## config.mk

```make
export PLATFORM = ihp-sg13g2
export DESIGN_NAME = vga_timing_gen
export DESIGN_NICKNAME = d
export VERILOG_FILES = /design/src/rtl/vga_pkg.sv /design/src/rtl/vga_sync_pipe.sv /design/src/rtl/vga_timing_gen.sv
export SDC_FILE = /design/constraint.sdc
export NUM_CORES = 1
export LEC_CHECK = 0
export ABC_AREA = 1
export BUFFER_PORTS_ARGS = -buffer_cell sg13g2_buf_2
export CORE_MARGIN = 20
export CORE_UTILIZATION = 45
export DETAILED_ROUTE_END_ITERATION = 8
export PLACE_DENSITY_LB_ADDON = 0.08
export RECOVER_POWER = 25
export SLEW_MARGIN = 20
export SYNTH_ARGS = -nofsm -noshare
export SYNTH_HDL_FRONTEND = slang
export SYNTH_SLANG_ARGS = --single-unit
```

## constraint.sdc

```tcl
create_clock -name clk -period 1.6 [get_ports clk]
set_input_delay 0.24 -clock clk [delete_from_list [all_inputs] [get_ports clk]]
set_output_delay 0.24 -clock clk [all_outputs]
set_load 0.03 [all_outputs]
```

## src/rtl/vga_pkg.sv

```systemverilog
// Shared timing defaults, region-boundary helpers and the sync bundle type
// used by the VGA timing generator and its output delay line.
package vga_pkg;

  localparam int H_ACTIVE_DEF  = 640;
  localparam int H_FP_DEF      = 16;
  localparam int H_SYNC_DEF    = 96;
  localparam int H_BP_DEF      = 48;
  localparam int V_ACTIVE_DEF  = 480;
  localparam int V_FP_DEF      = 10;
  localparam int V_SYNC_DEF    = 2;
  localparam int V_BP_DEF      = 29;
  localparam int CLK_DIV_DEF   = 4;
  localparam int PIPE_DEF      = 2;
  localparam int FRAME_DIV_DEF = 2;
  localparam int CW_DEF        = 10;

  localparam bit HS_POL_DEF = 1'b0;
  localparam bit VS_POL_DEF = 1'b0;

  // Active-high sync bundle; polarity is applied only at the outputs.
  typedef struct packed {
    logic hs;
    logic vs;
    logic de;
  } sync_t;

  function automatic int span_total(input int sync, input int bp, input int active, input int fp);
    return sync + bp + active + fp;
  endfunction

  function automatic int act_first(input int sync, input int bp);
    return sync + bp;
  endfunction

  function automatic int act_last_excl(input int sync, input int bp, input int active);
    return sync + bp + active;
  endfunction

endpackage

```

## src/rtl/vga_sync_pipe.sv

```systemverilog
// Enable-gated delay line for the {hs,vs,de} bundle; clr flushes every stage
// to the inactive (all-zero) bundle.
module vga_sync_pipe
  import vga_pkg::*;
#(
  parameter int DEPTH = 2
) (
  input  logic  clk,
  input  logic  clr,
  input  logic  i_en,
  input  sync_t i_d,
  output sync_t o_q
);

  if (DEPTH == 0) begin : g_bypass
    logic w_unused;
    assign w_unused = &{1'b0, clk, i_en};
    // Without registers the reset must still force the inactive bundle.
    assign o_q = clr ? sync_t'('0) : i_d;
  end else begin : g_pipe
    sync_t r_stage [DEPTH];

    always_ff @(posedge clk or posedge clr) begin
      if (clr) begin
        for (int i = 0; i < DEPTH; i++) r_stage[i] <= '0;
      end else if (i_en) begin
        r_stage[0] <= i_d;
        for (int i = 1; i < DEPTH; i++) r_stage[i] <= r_stage[i-1];
      end
    end

    assign o_q = r_stage[DEPTH-1];
  end

endmodule

```

## src/rtl/vga_timing_gen.sv

```systemverilog
// Parametrised VGA timing generator: pixel enable, counters, stage-0 decode,
// delayed sync/DE, line/frame strobes and divided frame tick.
module vga_timing_gen
  import vga_pkg::*;
#(
  parameter int H_ACTIVE  = H_ACTIVE_DEF,
  parameter int H_FP      = H_FP_DEF,
  parameter int H_SYNC    = H_SYNC_DEF,
  parameter int H_BP      = H_BP_DEF,
  parameter int V_ACTIVE  = V_ACTIVE_DEF,
  parameter int V_FP      = V_FP_DEF,
  parameter int V_SYNC    = V_SYNC_DEF,
  parameter int V_BP      = V_BP_DEF,
  parameter bit HS_POL    = HS_POL_DEF,
  parameter bit VS_POL    = VS_POL_DEF,
  parameter int CLK_DIV   = CLK_DIV_DEF,
  parameter int PIPE      = PIPE_DEF,
  parameter int FRAME_DIV = FRAME_DIV_DEF,
  parameter int CW        = CW_DEF
) (
  input  logic          clk,
  input  logic          clr,
  output logic          pix_en,
  output logic          hsync,
  output logic          vsync,
  output logic          de,
  output logic          de_early,
  output logic [CW-1:0] x,
  output logic [CW-1:0] y,
  output logic          line_start,
  output logic          frame_start,
  output logic          frame_tick,
  output logic [15:0]   frame_cnt
);

  localparam int H_TOTAL = span_total(H_SYNC, H_BP, H_ACTIVE, H_FP);
  localparam int V_TOTAL = span_total(V_SYNC, V_BP, V_ACTIVE, V_FP);
  localparam int HA0 = act_first(H_SYNC, H_BP);
  localparam int HA1 = act_last_excl(H_SYNC, H_BP, H_ACTIVE);
  localparam int VA0 = act_first(V_SYNC, V_BP);
  localparam int VA1 = act_last_excl(V_SYNC, V_BP, V_ACTIVE);
  localparam int DW  = (CLK_DIV > 1) ? $clog2(CLK_DIV) : 1;
  localparam int FW  = (FRAME_DIV > 1) ? $clog2(FRAME_DIV) : 1;

  if (H_TOTAL >= (1 << CW) || V_TOTAL >= (1 << CW) || CLK_DIV < 1 || FRAME_DIV < 1 || PIPE < 0)
  begin : g_param_err
    $error("vga_timing_gen: illegal parameter set (totals must fit in CW bits)");
  end

  logic [DW-1:0] r_div;
  logic          r_pix_en;
  logic [CW-1:0] r_hc;
  logic [CW-1:0] r_vc;
  logic [15:0]   r_frame_cnt;
  logic [FW-1:0] r_frame_div_cnt;
  logic          w_hc_wrap;
  logic          w_vc_wrap;

  assign w_hc_wrap = (r_hc == CW'(H_TOTAL - 1));
  assign w_vc_wrap = (r_vc == CW'(V_TOTAL - 1));

  always_ff @(posedge clk or posedge clr) begin
    if (clr) begin
      r_div           <= '0;
      r_pix_en        <= 1'b0;
      r_hc            <= '0;
      r_vc            <= '0;
      r_frame_cnt     <= '0;
      r_frame_div_cnt <= '0;
    end else begin
      r_div    <= (r_div == DW'(CLK_DIV - 1)) ? '0 : r_div + DW'(1);
      r_pix_en <= (r_div == DW'(CLK_DIV - 1));
      if (r_pix_en) begin
        r_hc <= w_hc_wrap ? '0 : r_hc + CW'(1);
        if (w_hc_wrap) r_vc <= w_vc_wrap ? '0 : r_vc + CW'(1);
      end
      if (frame_start) begin
        r_frame_cnt     <= r_frame_cnt + 16'd1;
        r_frame_div_cnt <= frame_tick ? '0 : r_frame_div_cnt + FW'(1);
      end
    end
  end

  // Stage 0: combinational decode of the registered counters
  logic  w_hs0;
  logic  w_vs0;
  logic  w_h_act;
  logic  w_v_act;
  sync_t w_stage0;
  sync_t w_piped;

  assign w_hs0    = (r_hc < CW'(H_SYNC));
  assign w_vs0    = (r_vc < CW'(V_SYNC));
  assign w_h_act  = (r_hc >= CW'(HA0)) && (r_hc < CW'(HA1));
  assign w_v_act  = (r_vc >= CW'(VA0)) && (r_vc < CW'(VA1));
  assign de_early = w_h_act && w_v_act;
  assign x        = de_early ? r_hc - CW'(HA0) : '0;
  assign y        = de_early ? r_vc - CW'(VA0) : '0;
  assign w_stage0 = {w_hs0, w_vs0, de_early};

  // Stages 1..PIPE: delay line advancing once per pixel
  vga_sync_pipe #(
    .DEPTH (PIPE)
  ) u_sync_pipe (
    .clk  (clk),
    .clr  (clr),
    .i_en (r_pix_en),
    .i_d  (w_stage0),
    .o_q  (w_piped)
  );

  assign hsync = w_piped.hs ^ ~HS_POL;
  assign vsync = w_piped.vs ^ ~VS_POL;
  assign de    = w_piped.de;

  assign pix_en      = r_pix_en;
  assign line_start  = r_pix_en && (r_hc == '0);
  assign frame_start = line_start && (r_vc == '0);
  assign frame_tick  = frame_start && (r_frame_div_cnt == FW'(FRAME_DIV - 1));
  assign frame_cnt   = r_frame_cnt;

endmodule
```

Word-level counts from Yosys, hierarchy flattened --
Cells that the tools add are included. W data, S select, Z words.
Cells by class: add/subtract/negate cells 7, $lt $le $gt $ge 6, equality and inequality tests 3, mux-type cells 6, bitwise gates (word level) 2, reduce and logical (&&, ||, !) cells 9
Operator list (count):
- $mux W10 | 4
- $add A10 B1 Y10 const B | 2
- $eq A10 B10 Y1 const B | 2
- $logic_not A10 Y1 | 2
- $add A16 B1 Y16 const B | 1
- $ge A10 B5 Y1 const B | 1
- $ge A10 B8 Y1 const B | 1
- $lt A10 B10 Y1 const B | 1
- $lt A10 B2 Y1 const B | 1
- $lt A10 B7 Y1 const B | 1
- $lt A10 B9 Y1 const B | 1
- $sub A10 B5 Y10 const B | 1
- $sub A10 B8 Y10 const B | 1
- $logic_and A1 B1 Y1 | 6
- $add A2 B1 Y2 const B | 1
- $eq A2 B2 Y1 const B | 1
- $mux W2 | 1
- $not A1 Y1 | 2
- $reduce_and A2 Y1 | 1
- $add A1 B1 Y1 const B | 1
- $mux W1 | 1
Storage, ports and cells: register bits after elaboration 46, bits of input ports 2, logic and storage cells 45

Longest topological paths before layout --
Gate-level depths: netlist of run 1.
depth in word-level cells 5, gate-level depth with buffers 12, mapped depth without buffers 11

Modules after synthesis --
From an unflattened synthesis of run 1, not the netlist that was laid out.
Unflattened totals: cell total of the unflattened synthesis 289, area, all modules 4363.6 um^2
By module, submodules not included:
- vga_timing_gen | times used 1, cells an instance 260, area an instance 3850.2 um^2, sequential area each 1959.6 um^2
- vga_sync_pipe | times used 1, cells an instance 29, area an instance 513.5 um^2, sequential area each 293.9 um^2

Worst setup path after synthesis of run 1 --
OpenSTA, ideal clock, no wires.
kind reg-to-output, start register r_vc[0], end output port x[4], data arrival time 1.351 ns, slack 0.009 ns, cell stages (with the launch flop) 11, buffers on the path 1, cell sequence dfrbpq_1 > nand2_1 > nor2_1 > nand2_2 > nor2_1 > nor3_1 > a21o_1 > nor2_2 > inv_4 > buf_2 > nor2_1
Between the ends: word-level cells in the longest chain between the ends 4, elaborated cells on any way between the ends 5, those cells by class 2 x order compare; 1 x mux; 2 x reduce/logical
RTL lines:
- start, declared | RTL line vga_timing_gen.sv:53 | logic [CW-1:0] r_vc;
- start signal, assigned | RTL line vga_timing_gen.sv:75 | if (w_hc_wrap) r_vc <= w_vc_wrap ? '0 : r_vc + CW'(1);
- $ge A10 B5 Y1 / $lt A10 B9 Y1 (equally long branches) | RTL line vga_timing_gen.sv:95 | assign w_v_act = (r_vc >= CW'(VA0)) && (r_vc < CW'(VA1));
- $logic_and A1 B1 Y1 (*) | RTL line vga_timing_gen.sv:95
- $logic_and A1 B1 Y1 (*) | RTL line vga_timing_gen.sv:96 | assign de_early = w_h_act && w_v_act;
- net de_early | RTL line vga_timing_gen.sv:27 | output logic de_early,
- $mux W10 (*) | RTL line vga_timing_gen.sv:97 | assign x = de_early ? r_hc - CW'(HA0) : '0;
- end, declared | RTL line vga_timing_gen.sv:28 | output logic [CW-1:0] x,
Mark *: on every way through the listed nets, which the timed path passes. The rest lies on a longest branch.

Worst setup path in the final report of run 1 --
start register r_hc[4], end output port x[3]
Between the ends: word-level cells in the longest chain between the ends 4, elaborated cells on any way between the ends 5, those cells by class 2 x order compare; 1 x mux; 2 x reduce/logical
RTL lines:
- start, declared | RTL line vga_timing_gen.sv:52 | logic [CW-1:0] r_hc;
- start signal, assigned | RTL line vga_timing_gen.sv:74 | r_hc <= w_hc_wrap ? '0 : r_hc + CW'(1);
- $ge A10 B8 Y1 / $lt A10 B10 Y1 (equally long branches) | RTL line vga_timing_gen.sv:94 | assign w_h_act = (r_hc >= CW'(HA0)) && (r_hc < CW'(HA1));
- $logic_and A1 B1 Y1 (*) | RTL line vga_timing_gen.sv:94
- $logic_and A1 B1 Y1 (*) | RTL line vga_timing_gen.sv:96
- $mux W10 (*) | RTL line vga_timing_gen.sv:97
Mark *: on every way between the ends. The rest lies on a longest branch, timed or not.

==> impl_metrics.tcl, run 1 <==
set metrics [dict create \
    metal4_usage 0 \
    worst_pin_slew_ns 0.266 \
    grt_max_degree 9 \
    hp-class "in -> async" \
    antenna_found_initial 0 \
    max-vdd-ir-drop_mv 3.95 \
    coreArea_mm2 0.00916 \
    gp_congestion 0.510 \
    outcome "finished with violations" \
    post-route-period-util 1.02 \
    avgSynthCellArea_um2 15.5 \
    portBuffers 44 \
    min_period_ns 1.63 \
    cts.sinks 46 \
    wire_per_inst_um 20.7 \
    final_cells 360 \
    synth_fp_nets 277 \
    ctsHoldBuffers 0 \
    synth.distinct_cells 27 \
    ys_ff_latch 46 \
    grt_pass1_vias 2018 \
    die_w_um 137 \
    setup_viol 14 \
    path_clk_slew_ns 0.04 \
    cts_max_path_buffers 2 \
    crit_fanout 5 \
    gr-usage-metal3 0.0883 \
    p_per_area_mw_per_mm2 384 \
    leakage_nw 271 \
    grt_setup_unrepaired "yes" \
    path_depth 12 \
    ant_nets 0 \
    maxCapViolCount 0 \
    critical_path_buf_inv_count 4 \
    path_cells "nor2_2, nand2_2, nor2_2, o21ai_1, a21oi_1, inv_1, a21o_1, nor2_2, inv_4, buf_2, nor2_1, buf_2" \
    routed_wl_mm 7.44 \
    root_buffer "buf_4" \
    synth_area_mm2 0.00426 \
    grt_usage 0.0561 \
    cts_tree "built" \
    via_per_inst 5.42 \
    clock.fmax_mhz 614 \
    setup_tns_ns -0.237 \
    drc 0 \
    crit_required_ns 1.36 \
    power_mw 2.00 \
    drive_gt1_frac 0.275 \
    start_kind "flip-flop" \
    crit_slowest_cell "dfrbpq_2" \
    die_y_um 137 \
    drv_slew 0 \
    setup_ws_ns -0.0278 \
    grt_use_metal2 0.143 \
    dpl.hpwl_mm 5.73 \
    max_slew_margin 0.894 \
    first_pass_iters 4 \
    insertedDiodeCount 0 \
    nFillCells 542 \
    clock_latency_ns 0.23 \
    cp-end-kind "output pin" \
    ff2ff_path_depth 9 \
    io_pins 46 \
    tapCellCount 0 \
    hold_viol_final 0 \
    core.rowCount 25 \
    max_stage_delay_ns 0.19 \
    crit_type "reg -> out" \
    nets 362 \
    die_area_mm2 0.0188 \
    yosysSeqAreaShare 0.529 \
    cpMostUsedCell "nor2_2" \
    netlist_instances 275 \
    via_count 1952 \
    initial_core_util 0.465 \
    htree_levels 3 \
    areaGrowthSynthToFinish_pct 22.0 \
    ys_warn_count 1 \
    fin_worst_skew_ns 0.00332 \
    cp.arrival_ns 1.39 \
    dp.cells 339 \
    violations "setup timing" \
    drt_iter0_markers 78 \
    gr-max-usage-layer "Metal2" \
    overflow 0 \
    drv_fanout 0 \
    cts_buffers 9 \
    grt_pass1_wl_mm 12.1 \
    critPathTopFamily "simple AND/OR/NAND/NOR gates" \
]
-- registers in the layout, summed over array words and instances (netlist names) --
| signal | flops |
|---|---|
| r_vc | 10 |
| u_sync_pipe.o_q | 3 |
| pix_en | 1 |
| r_div | 2 |
| r_hc | 10 |
| frame_cnt | 16 |
| u_sync_pipe.g_pipe.r_stage | 3 |
| r_frame_div_cnt | 1 |
-- per-layer routing --
metal	up-vias	wire length (um)
Metal5	-	0
Metal4	0	68
Metal3	16	3270
Metal2	865	4110
Metal1	1071	-
-- final cells by class --
| cell class | count | area [um^2] | share of cell area |
|---|---|---|---|
| Clock buffer | 9 | 131 | 0.0252 |
| Tie cell | 1 | 7.26 | 0.00140 |
| Inverter | 43 | 252 | 0.0486 |
| Timing Repair Buffer | 79 | 757 | 0.146 |
| Sequential cell | 46 | 2260 | 0.435 |
| Multi-Input combinational cell | 180 | 1770 | 0.342 |
| Clock inverter | 2 | 10.9 | 0.00210 |
-- final timing paths --
check	startpoint	to	slack [ns]
worst max-delay path	r_hc[4]$_DFFE_PP0P_	x[3]	-0.03
worst min-delay path	clr	r_vc[8]$_DFFE_PP0P_	0.27
worst max register to register	frame_cnt[0]$_DFFE_PP0P_	frame_cnt[15]$_DFFE_PP0P_	0.20
worst min register to register	r_div[1]$_DFF_PP0_	r_div[1]$_DFF_PP0_	0.27
max in group asynchronous	clr	r_hc[3]$_DFFE_PP0P_	0.85
min in group clk	r_div[1]$_DFF_PP0_	r_div[1]$_DFF_PP0_	0.27
-- logic make-up (layout without fill, tap and decap cells) --
| group | Yosys count | after routing | synth area share |
|---|---|---|---|
| buf+inv | 48 | 133 | 0.0673 |
| compound gates | 34 | 34 | 0.0737 |
| flops | 46 | 46 | 0.529 |
| simple gates | 123 | 123 | 0.249 |
| xor+xnor | 23 | 23 | 0.0784 |
| other cells | 1 | 1 | 0.00171 |
-- Yosys cell counts --
cell,instances,area [um^2]
and3_1,1,12.7
o21ai_1,14,127
nand3_1,8,72.6
nor3_1,11,99.8
xnor2_1,16,232
buf_2,1,9.07
a21oi_1,18,163
xor2_1,7,102
nand4_1,5,54.4
nand2_1,34,247
nor2b_1,7,63.5
nor2_1,36,261
and2_1,1,9.07
a22oi_1,1,10.8
nand2_2,5,54.4
nor4_1,1,10.9
buf_1,4,29.0
inv_2,5,36.3
inv_1,37,201
inv_4,1,10.9
dfrbpq_1,46,2250
tielo,1,7.26
nor2_2,7,76.2
nor3_2,3,49.0
nor2b_2,1,12.7
nand3b_1,3,38.1
a21o_1,1,12.7
-- report_power, final --
group | total [mW] | internal [mW] | switching, mW
combinational | 0.0211 | 0.00364 | 0.0174
clock | 0.456 | 0.211 | 0.245
sequential | 1.52 | 1.52 | 0
-- timing repair --
item	in CTS	in global routing
gates resized for setup	21	13
endpoints found under the hold margin	0	0
pin swaps	4	5
setup buffers	10	4
setup endpoints to repair	19	23
-- through the flow --
step / hold slack, ns / util / worst slack (ns) / instance area [um^2]
after global placement: 0.258 / 0.525 / 0.124 / 4810
after global routing: 0.263 / 0.567 / -0.170 / 5190
final: 0.266 / 0.567 / -0.0278 / 5190
after detailed placement: 0.264 / 0.525 / 0.0534 / 4810
after CTS: 0.266 / 0.558 / -0.0417 / 5110
after floorplan: 0.248 / - / 0.00910 / 4260
-- worst register-to-register path, stage by stage, from the launching register on --
cell,delay (ns)
dfrbpq_1,0.24
nand2_1,0.08
nor2b_2,0.07
nand3_1,0.14
nor3_2,0.16
nand3_1,0.20
nor3_2,0.13
nand4_1,0.15
nand2_1,0.06
nand2_1,0.06
-- cells in the final DEF, fill, tap and decap left out --
cell,instances
nand3b_1,3
dfrbpq_1,43
nand2_2,7
nor2_2,16
inv_2,7
tielo,1
nor2b_1,7
inv_1,37
a21oi_1,18
xor2_1,7
nor3_2,5
buf_8,5
nor2_1,27
a21o_1,1
nor2b_2,1
nand3_1,8
inv_4,1
o21ai_1,14
dfrbpq_2,3
and2_1,1
buf_1,30
xnor2_1,16
nor4_2,1
buf_4,13
buf_2,40
a22oi_1,1
nand4_1,5
nand2_1,32
nor3_1,9
and3_1,1
No activity file was read; power rests on OpenSTA's default activity.
==> run 2, diff against run 1 <==
- RECOVER_POWER: 25 -> unset
==> run 2 against run 1 <==
- the run still ends with setup timing unresolved
- clock-buffer cell count did not move
- wire length barely moved
- first-iteration DRC count fell by 2.6%
- die area did not move
- core utilization barely moved
- setup slack got worse by 0.0011 ns
- clock skew barely moved
- sequential cell count did not move
- clock power barely moved
- via count fell by 0.10%
- sequential share of layout area barely moved
- fmax barely moved
- largest cell class unchanged
==> impl_metrics.tcl, run 2 (synthesized netlist as in run 1, its figures left out) <==
set metrics [dict create \
    final_common_cell "dfrbpq_1" \
    core.rowCount 25 \
    max_slew_margin 0.894 \
    nets 362 \
    portBuffers 44 \
    drv_fanout 0 \
    largest_reg_flops 16 \
    cts_max_path_buffers 2 \
    post-route-period-util 1.02 \
    cp-end-kind "output pin" \
    coreArea_mm2 0.00916 \
    path_clk_slew_ns 0.04 \
    overflow 0 \
    setup_ws_ns -0.0288 \
    drv_slew 0 \
    cts_tree "built" \
    leakage_nw 271 \
    grt_setup_unrepaired "yes" \
    ctsHoldBuffers 0 \
    final_cells 360 \
    via_count 1950 \
    antenna_found_initial 0 \
    tapCellCount 0 \
    min_period_ns 1.63 \
    fin_worst_skew_ns 0.00325 \
    root_buffer "buf_4" \
    layout_common_cells "43 x dfrbpq_1, 42 x buf_2, 37 x inv_1" \
    initial_core_util 0.465 \
    setup_viol 14 \
    grt_pass1_vias 2018 \
    grt_usage 0.0561 \
    htree_levels 3 \
    gp_congestion 0.510 \
    die_y_um 137 \
    cts_buffers 9 \
    grt_pass1_wl_mm 12.1 \
    cts.sinks 46 \
    routed_wl_mm 7.43 \
    dpl.hpwl_mm 5.73 \
    crit_required_ns 1.36 \
    wire_per_inst_um 20.7 \
    worst_pin_slew_ns 0.266 \
    crit_fanout 5 \
    die_w_um 137 \
    drive_gt1_frac 0.281 \
    start_kind "flip-flop" \
    drt_iter0_markers 76 \
    ant_nets 0 \
    drc 0 \
    nFillCells 542 \
    hold_viol_final 0 \
    areaGrowthSynthToFinish_pct 22.0 \
    dp.cells 339 \
    clock.fmax_mhz 614 \
    violations "setup timing" \
    grt_max_degree 9 \
    clock_latency_ns 0.23 \
    p_per_area_mw_per_mm2 384 \
    max-vdd-ir-drop_mv 3.95 \
    cp.arrival_ns 1.39 \
    outcome "finished with violations" \
    hp-class "in -> async" \
    insertedDiodeCount 0 \
    via_per_inst 5.42 \
    maxCapViolCount 0 \
    io_pins 46 \
    first_pass_iters 4 \
    crit_type "reg -> out" \
    finish.utilization 0.567 \
    die_area_mm2 0.0188 \
]
## run 2: timing repair
item                       in CTS  in global routing
pin swaps                       4                  5
setup buffers                  10                  4
setup endpoints to repair      19                 23
resized for setup              21                 13
## run 2: where the power goes
part / internal, mW / switching [mW]
sequential: 1.52 / 0
clock: 0.211 / 0.246
combinational: 0.00418 / 0.0174
## run 2: per-stage QoR
stage                     setup TNS, ns  total power [mW]  hold slack, ns  setup WS [ns]  cell area [um^2]
after floorplan                       0              1.55           0.248        0.00910              4260
after global placement                0              1.56           0.258          0.124              4810
after detailed placement              0              1.56           0.264         0.0534              4810
after CTS                        -0.480              2.01           0.266        -0.0417              5110
after global routing              -2.92              2.05           0.272         -0.170              5190
final                            -0.252              2.00           0.270        -0.0288              5190
## run 2: final cells by class
cell class | count | area [um^2] | area share
Clock buffer | 9 | 131 | 0.0251
Inverter | 43 | 252 | 0.0486
Multi-Input combinational cell | 180 | 1770 | 0.342
Tie cell | 1 | 7.26 | 0.00140
Timing Repair Buffer | 79 | 760 | 0.146
Clock inverter | 2 | 10.9 | 0.00210
Sequential cell | 46 | 2260 | 0.435
## run 2: final timing paths
| path | startpoint | end | slack, ns | cells past startpoint |
|---|---|---|---|---|
| setup / recovery | r_hc[4]$_DFFE_PP0P_ | x[3] | -0.03 | 12 |
| hold / removal | clr | r_vc[8]$_DFFE_PP0P_ | 0.27 | 2 |
| setup reg to reg | frame_cnt[0]$_DFFE_PP0P_ | frame_cnt[15]$_DFFE_PP0P_ | 0.20 | 9 |
| hold reg to reg | r_div[1]$_DFF_PP0_ | r_div[1]$_DFF_PP0_ | 0.27 | 1 |
| max in group asynchronous | clr | r_hc[3]$_DFFE_PP0P_ | 0.90 | 4 |
| min in group clk | r_div[1]$_DFF_PP0_ | r_div[1]$_DFF_PP0_ | 0.27 | 1 |
## run 2: critical path, cell delays in order (launching register included)
cell	delay [ns]
dfrbpq_2	0.19
nor2_2	0.07
nand2_2	0.07
nor2_2	0.06
o21ai_1	0.07
a21oi_1	0.08
inv_1	0.06
a21o_1	0.12
nor2_2	0.09
inv_4	0.05
buf_2	0.10
nor2_1	0.06
buf_2	0.12
## run 2: layer usage
layer	wire length, um	vias up	global-route usage
Metal5	0	-	0
Metal4	68	0	0
Metal3	3270	16	0.0883
Metal2	4100	864	0.143
Metal1	-	1070	-
==> run 3, diff against run 2 <==
- clock period: 1.6 -> 1.5 ns (I/O delays scaled with it)
==> run 3 against run 2 <==
- the run still ends with setup timing unresolved
- critical path depth is the same
- wire length up 6.0%
- non-clock buffer count rose by 12
- clock skew up 0.0048 ns
- combinational power is 9% higher
- setup slack got worse by 0.073 ns
- sequential share of layout area shrank 2.1 points
- register-to-register slack got worse by 0.14 ns
- cell count up 3.3%
- first-iteration DRC count is 12% higher
- critical endpoint is now x[7]
==> impl_metrics.tcl, run 3 (synthesized netlist as in run 1, its figures left out) <==
set metrics [dict create \
    drc 0 \
    crit_slowest_cell "dfrbpq_2" \
    path_cells "nor2_2, nand2_2, nor2_2, o21ai_1, a21oi_1, inv_1, a21o_1, nor2_2, inv_4, buf_8, nor3_2, buf_8" \
    wire_per_inst_um 21.2 \
    r2r_end "frame_cnt[15]$_DFFE_PP0P_" \
    min_period_ns 1.60 \
    grt_usage 0.0581 \
    coreArea_mm2 0.00916 \
    die_y_um 137 \
    overflow 0 \
    maxCapViolCount 0 \
    crit_fanout 8 \
    root_buffer "buf_4" \
    insertedDiodeCount 0 \
    final_common_cell "dfrbpq_1" \
    max-vdd-ir-drop_mv 2.64 \
    start_kind "flip-flop" \
    max_stage_delay_ns 0.19 \
    cpMostUsedCell "nor2_2" \
    grt_max_degree 9 \
    routed_wl_mm 7.88 \
    crit_type "reg -> out" \
    dp_slack_ns 0.0359 \
    fin_worst_skew_ns 0.00807 \
    endpoint "x[7]" \
    clock_latency_ns 0.24 \
    cts_max_path_buffers 2 \
    setup_viol 18 \
    outcome "finished with violations" \
    initial_core_util 0.465 \
    crit_required_ns 1.27 \
    post-route-period-util 1.07 \
    first_pass_iters 4 \
    drv_slew 0 \
    ant_nets 0 \
    hold_viol_final 0 \
    grt_pass1_wl_mm 12.4 \
    grt_pass1_vias 2052 \
    p_per_area_mw_per_mm2 391 \
    path_clk_slew_ns 0.04 \
    cts_tree "built" \
    io_pins 46 \
    via_per_inst 5.32 \
    drive_gt1_frac 0.296 \
    timing.critical_path.from "r_hc[5]$_DFFE_PP0P_" \
    via_count 1980 \
    ff2ff_path_depth 12 \
    setup_ws_ns -0.102 \
    worst_pin_slew_ns 0.237 \
    finish.utilization 0.596 \
    portBuffers 44 \
    power_mw 2.14 \
    cp-end-kind "output pin" \
    die_w_um 137 \
    hp-class "reg -> reg" \
    cts_buffers 9 \
    leakage_nw 265 \
    setup_tns_ns -1.29 \
    cp.arrival_ns 1.38 \
    violations "setup timing" \
    nets 374 \
    gp_congestion 0.518 \
    area.sequential_mm2 0.00226 \
    multiInputGateArea_mm2 0.00180 \
    clock.fmax_mhz 624 \
    drv_fanout 0 \
    dpl.hpwl_mm 5.94 \
    largest_reg_flops 16 \
    grt_setup_unrepaired "yes" \
    layout_common_cells "42 x dfrbpq_1, 38 x buf_1, 37 x inv_1" \
    ctsHoldBuffers 0 \
    antenna_found_initial 0 \
    die_area_mm2 0.0188 \
    areaGrowthSynthToFinish_pct 28.3 \
    htree_levels 3 \
    r2r-start "r_hc[5]$_DFFE_PP0P_" \
    core.rowCount 25 \
    max_slew_margin 0.906 \
    rrSetupSlack_ns 0.06 \
    cts.sinks 46 \
    tapCellCount 0 \
    drt_iter0_markers 85 \
    nFillCells 502 \
]
## run 3: cell count changes in the layout (fill, tap and decap cells not counted), sizes merged
cell	before	now
buf	88	100
## run 3: power breakdown
group / internal [mW] / switching [mW]
logic: 0.00501 / 0.0185
registers: 1.62 / 0
clock network: 0.225 / 0.268
total: 1.85 / 0.287
## run 3: area by class of cell
| class | count | share of cell area |
|---|---|---|
| Clock buffer | 9 | 0.0239 |
| Sequential cell | 46 | 0.414 |
| Clock inverter | 2 | 0.00199 |
| Timing Repair Buffer | 91 | 0.183 |
| Multi-Input combinational cell | 180 | 0.330 |
| Tie cell | 1 | 0.00133 |
| Inverter | 43 | 0.0462 |
## run 3: per-layer routing
metal,track usage,part of all wire,vias to the layer above,routed length [um]
Metal1,-,-,1095,-
Metal2,0.139,0.53,865,4150
Metal3,0.0983,0.46,20,3650
Metal4,0,0.010,0,81
Metal5,0,0,-,0
## run 3: what timing repair did
item,CTS,global route
setup buffers,8,8
hold endpoints to repair,0,0
gates resized for setup,28,30
pin swaps,4,9
endpoints found under the setup margin,19,29
## run 3: worst min path at each step
stage / to / cells past startpoint / startpoint
6_report: r_div[0]$_DFF_PP0_ / 1 / r_div[0]$_DFF_PP0_
2_1_floorplan: r_div[0]$_DFF_PP0_ / 1 / r_div[0]$_DFF_PP0_
4_1_cts: r_div[1]$_DFF_PP0_ / 1 / r_div[1]$_DFF_PP0_
3_3_place_gp: r_div[1]$_DFF_PP0_ / 1 / r_div[1]$_DFF_PP0_
3_5_place_dp: r_div[1]$_DFF_PP0_ / 1 / r_div[1]$_DFF_PP0_
5_1_grt: r_div[1]$_DFF_PP0_ / 1 / r_div[1]$_DFF_PP0_
## run 3: stage by stage
stage,hold slack (ns),std cells,cell area [um^2]
after floorplan,0.248,275,4260
after global placement,0.258,345,4860
after detailed placement,0.261,345,4860
after CTS,0.275,364,5240
after global routing,0.286,372,5460
final,0.271,372,5460
## run 3: worst max-delay path: cells and delay by family, from the launching register on
family,cells,cell delay [ns]
AOI/OAI and AO/OA,3,0.25
buffers and inverters,4,0.31
DFF,1,0.19
and+or+nand+nor,5,0.39
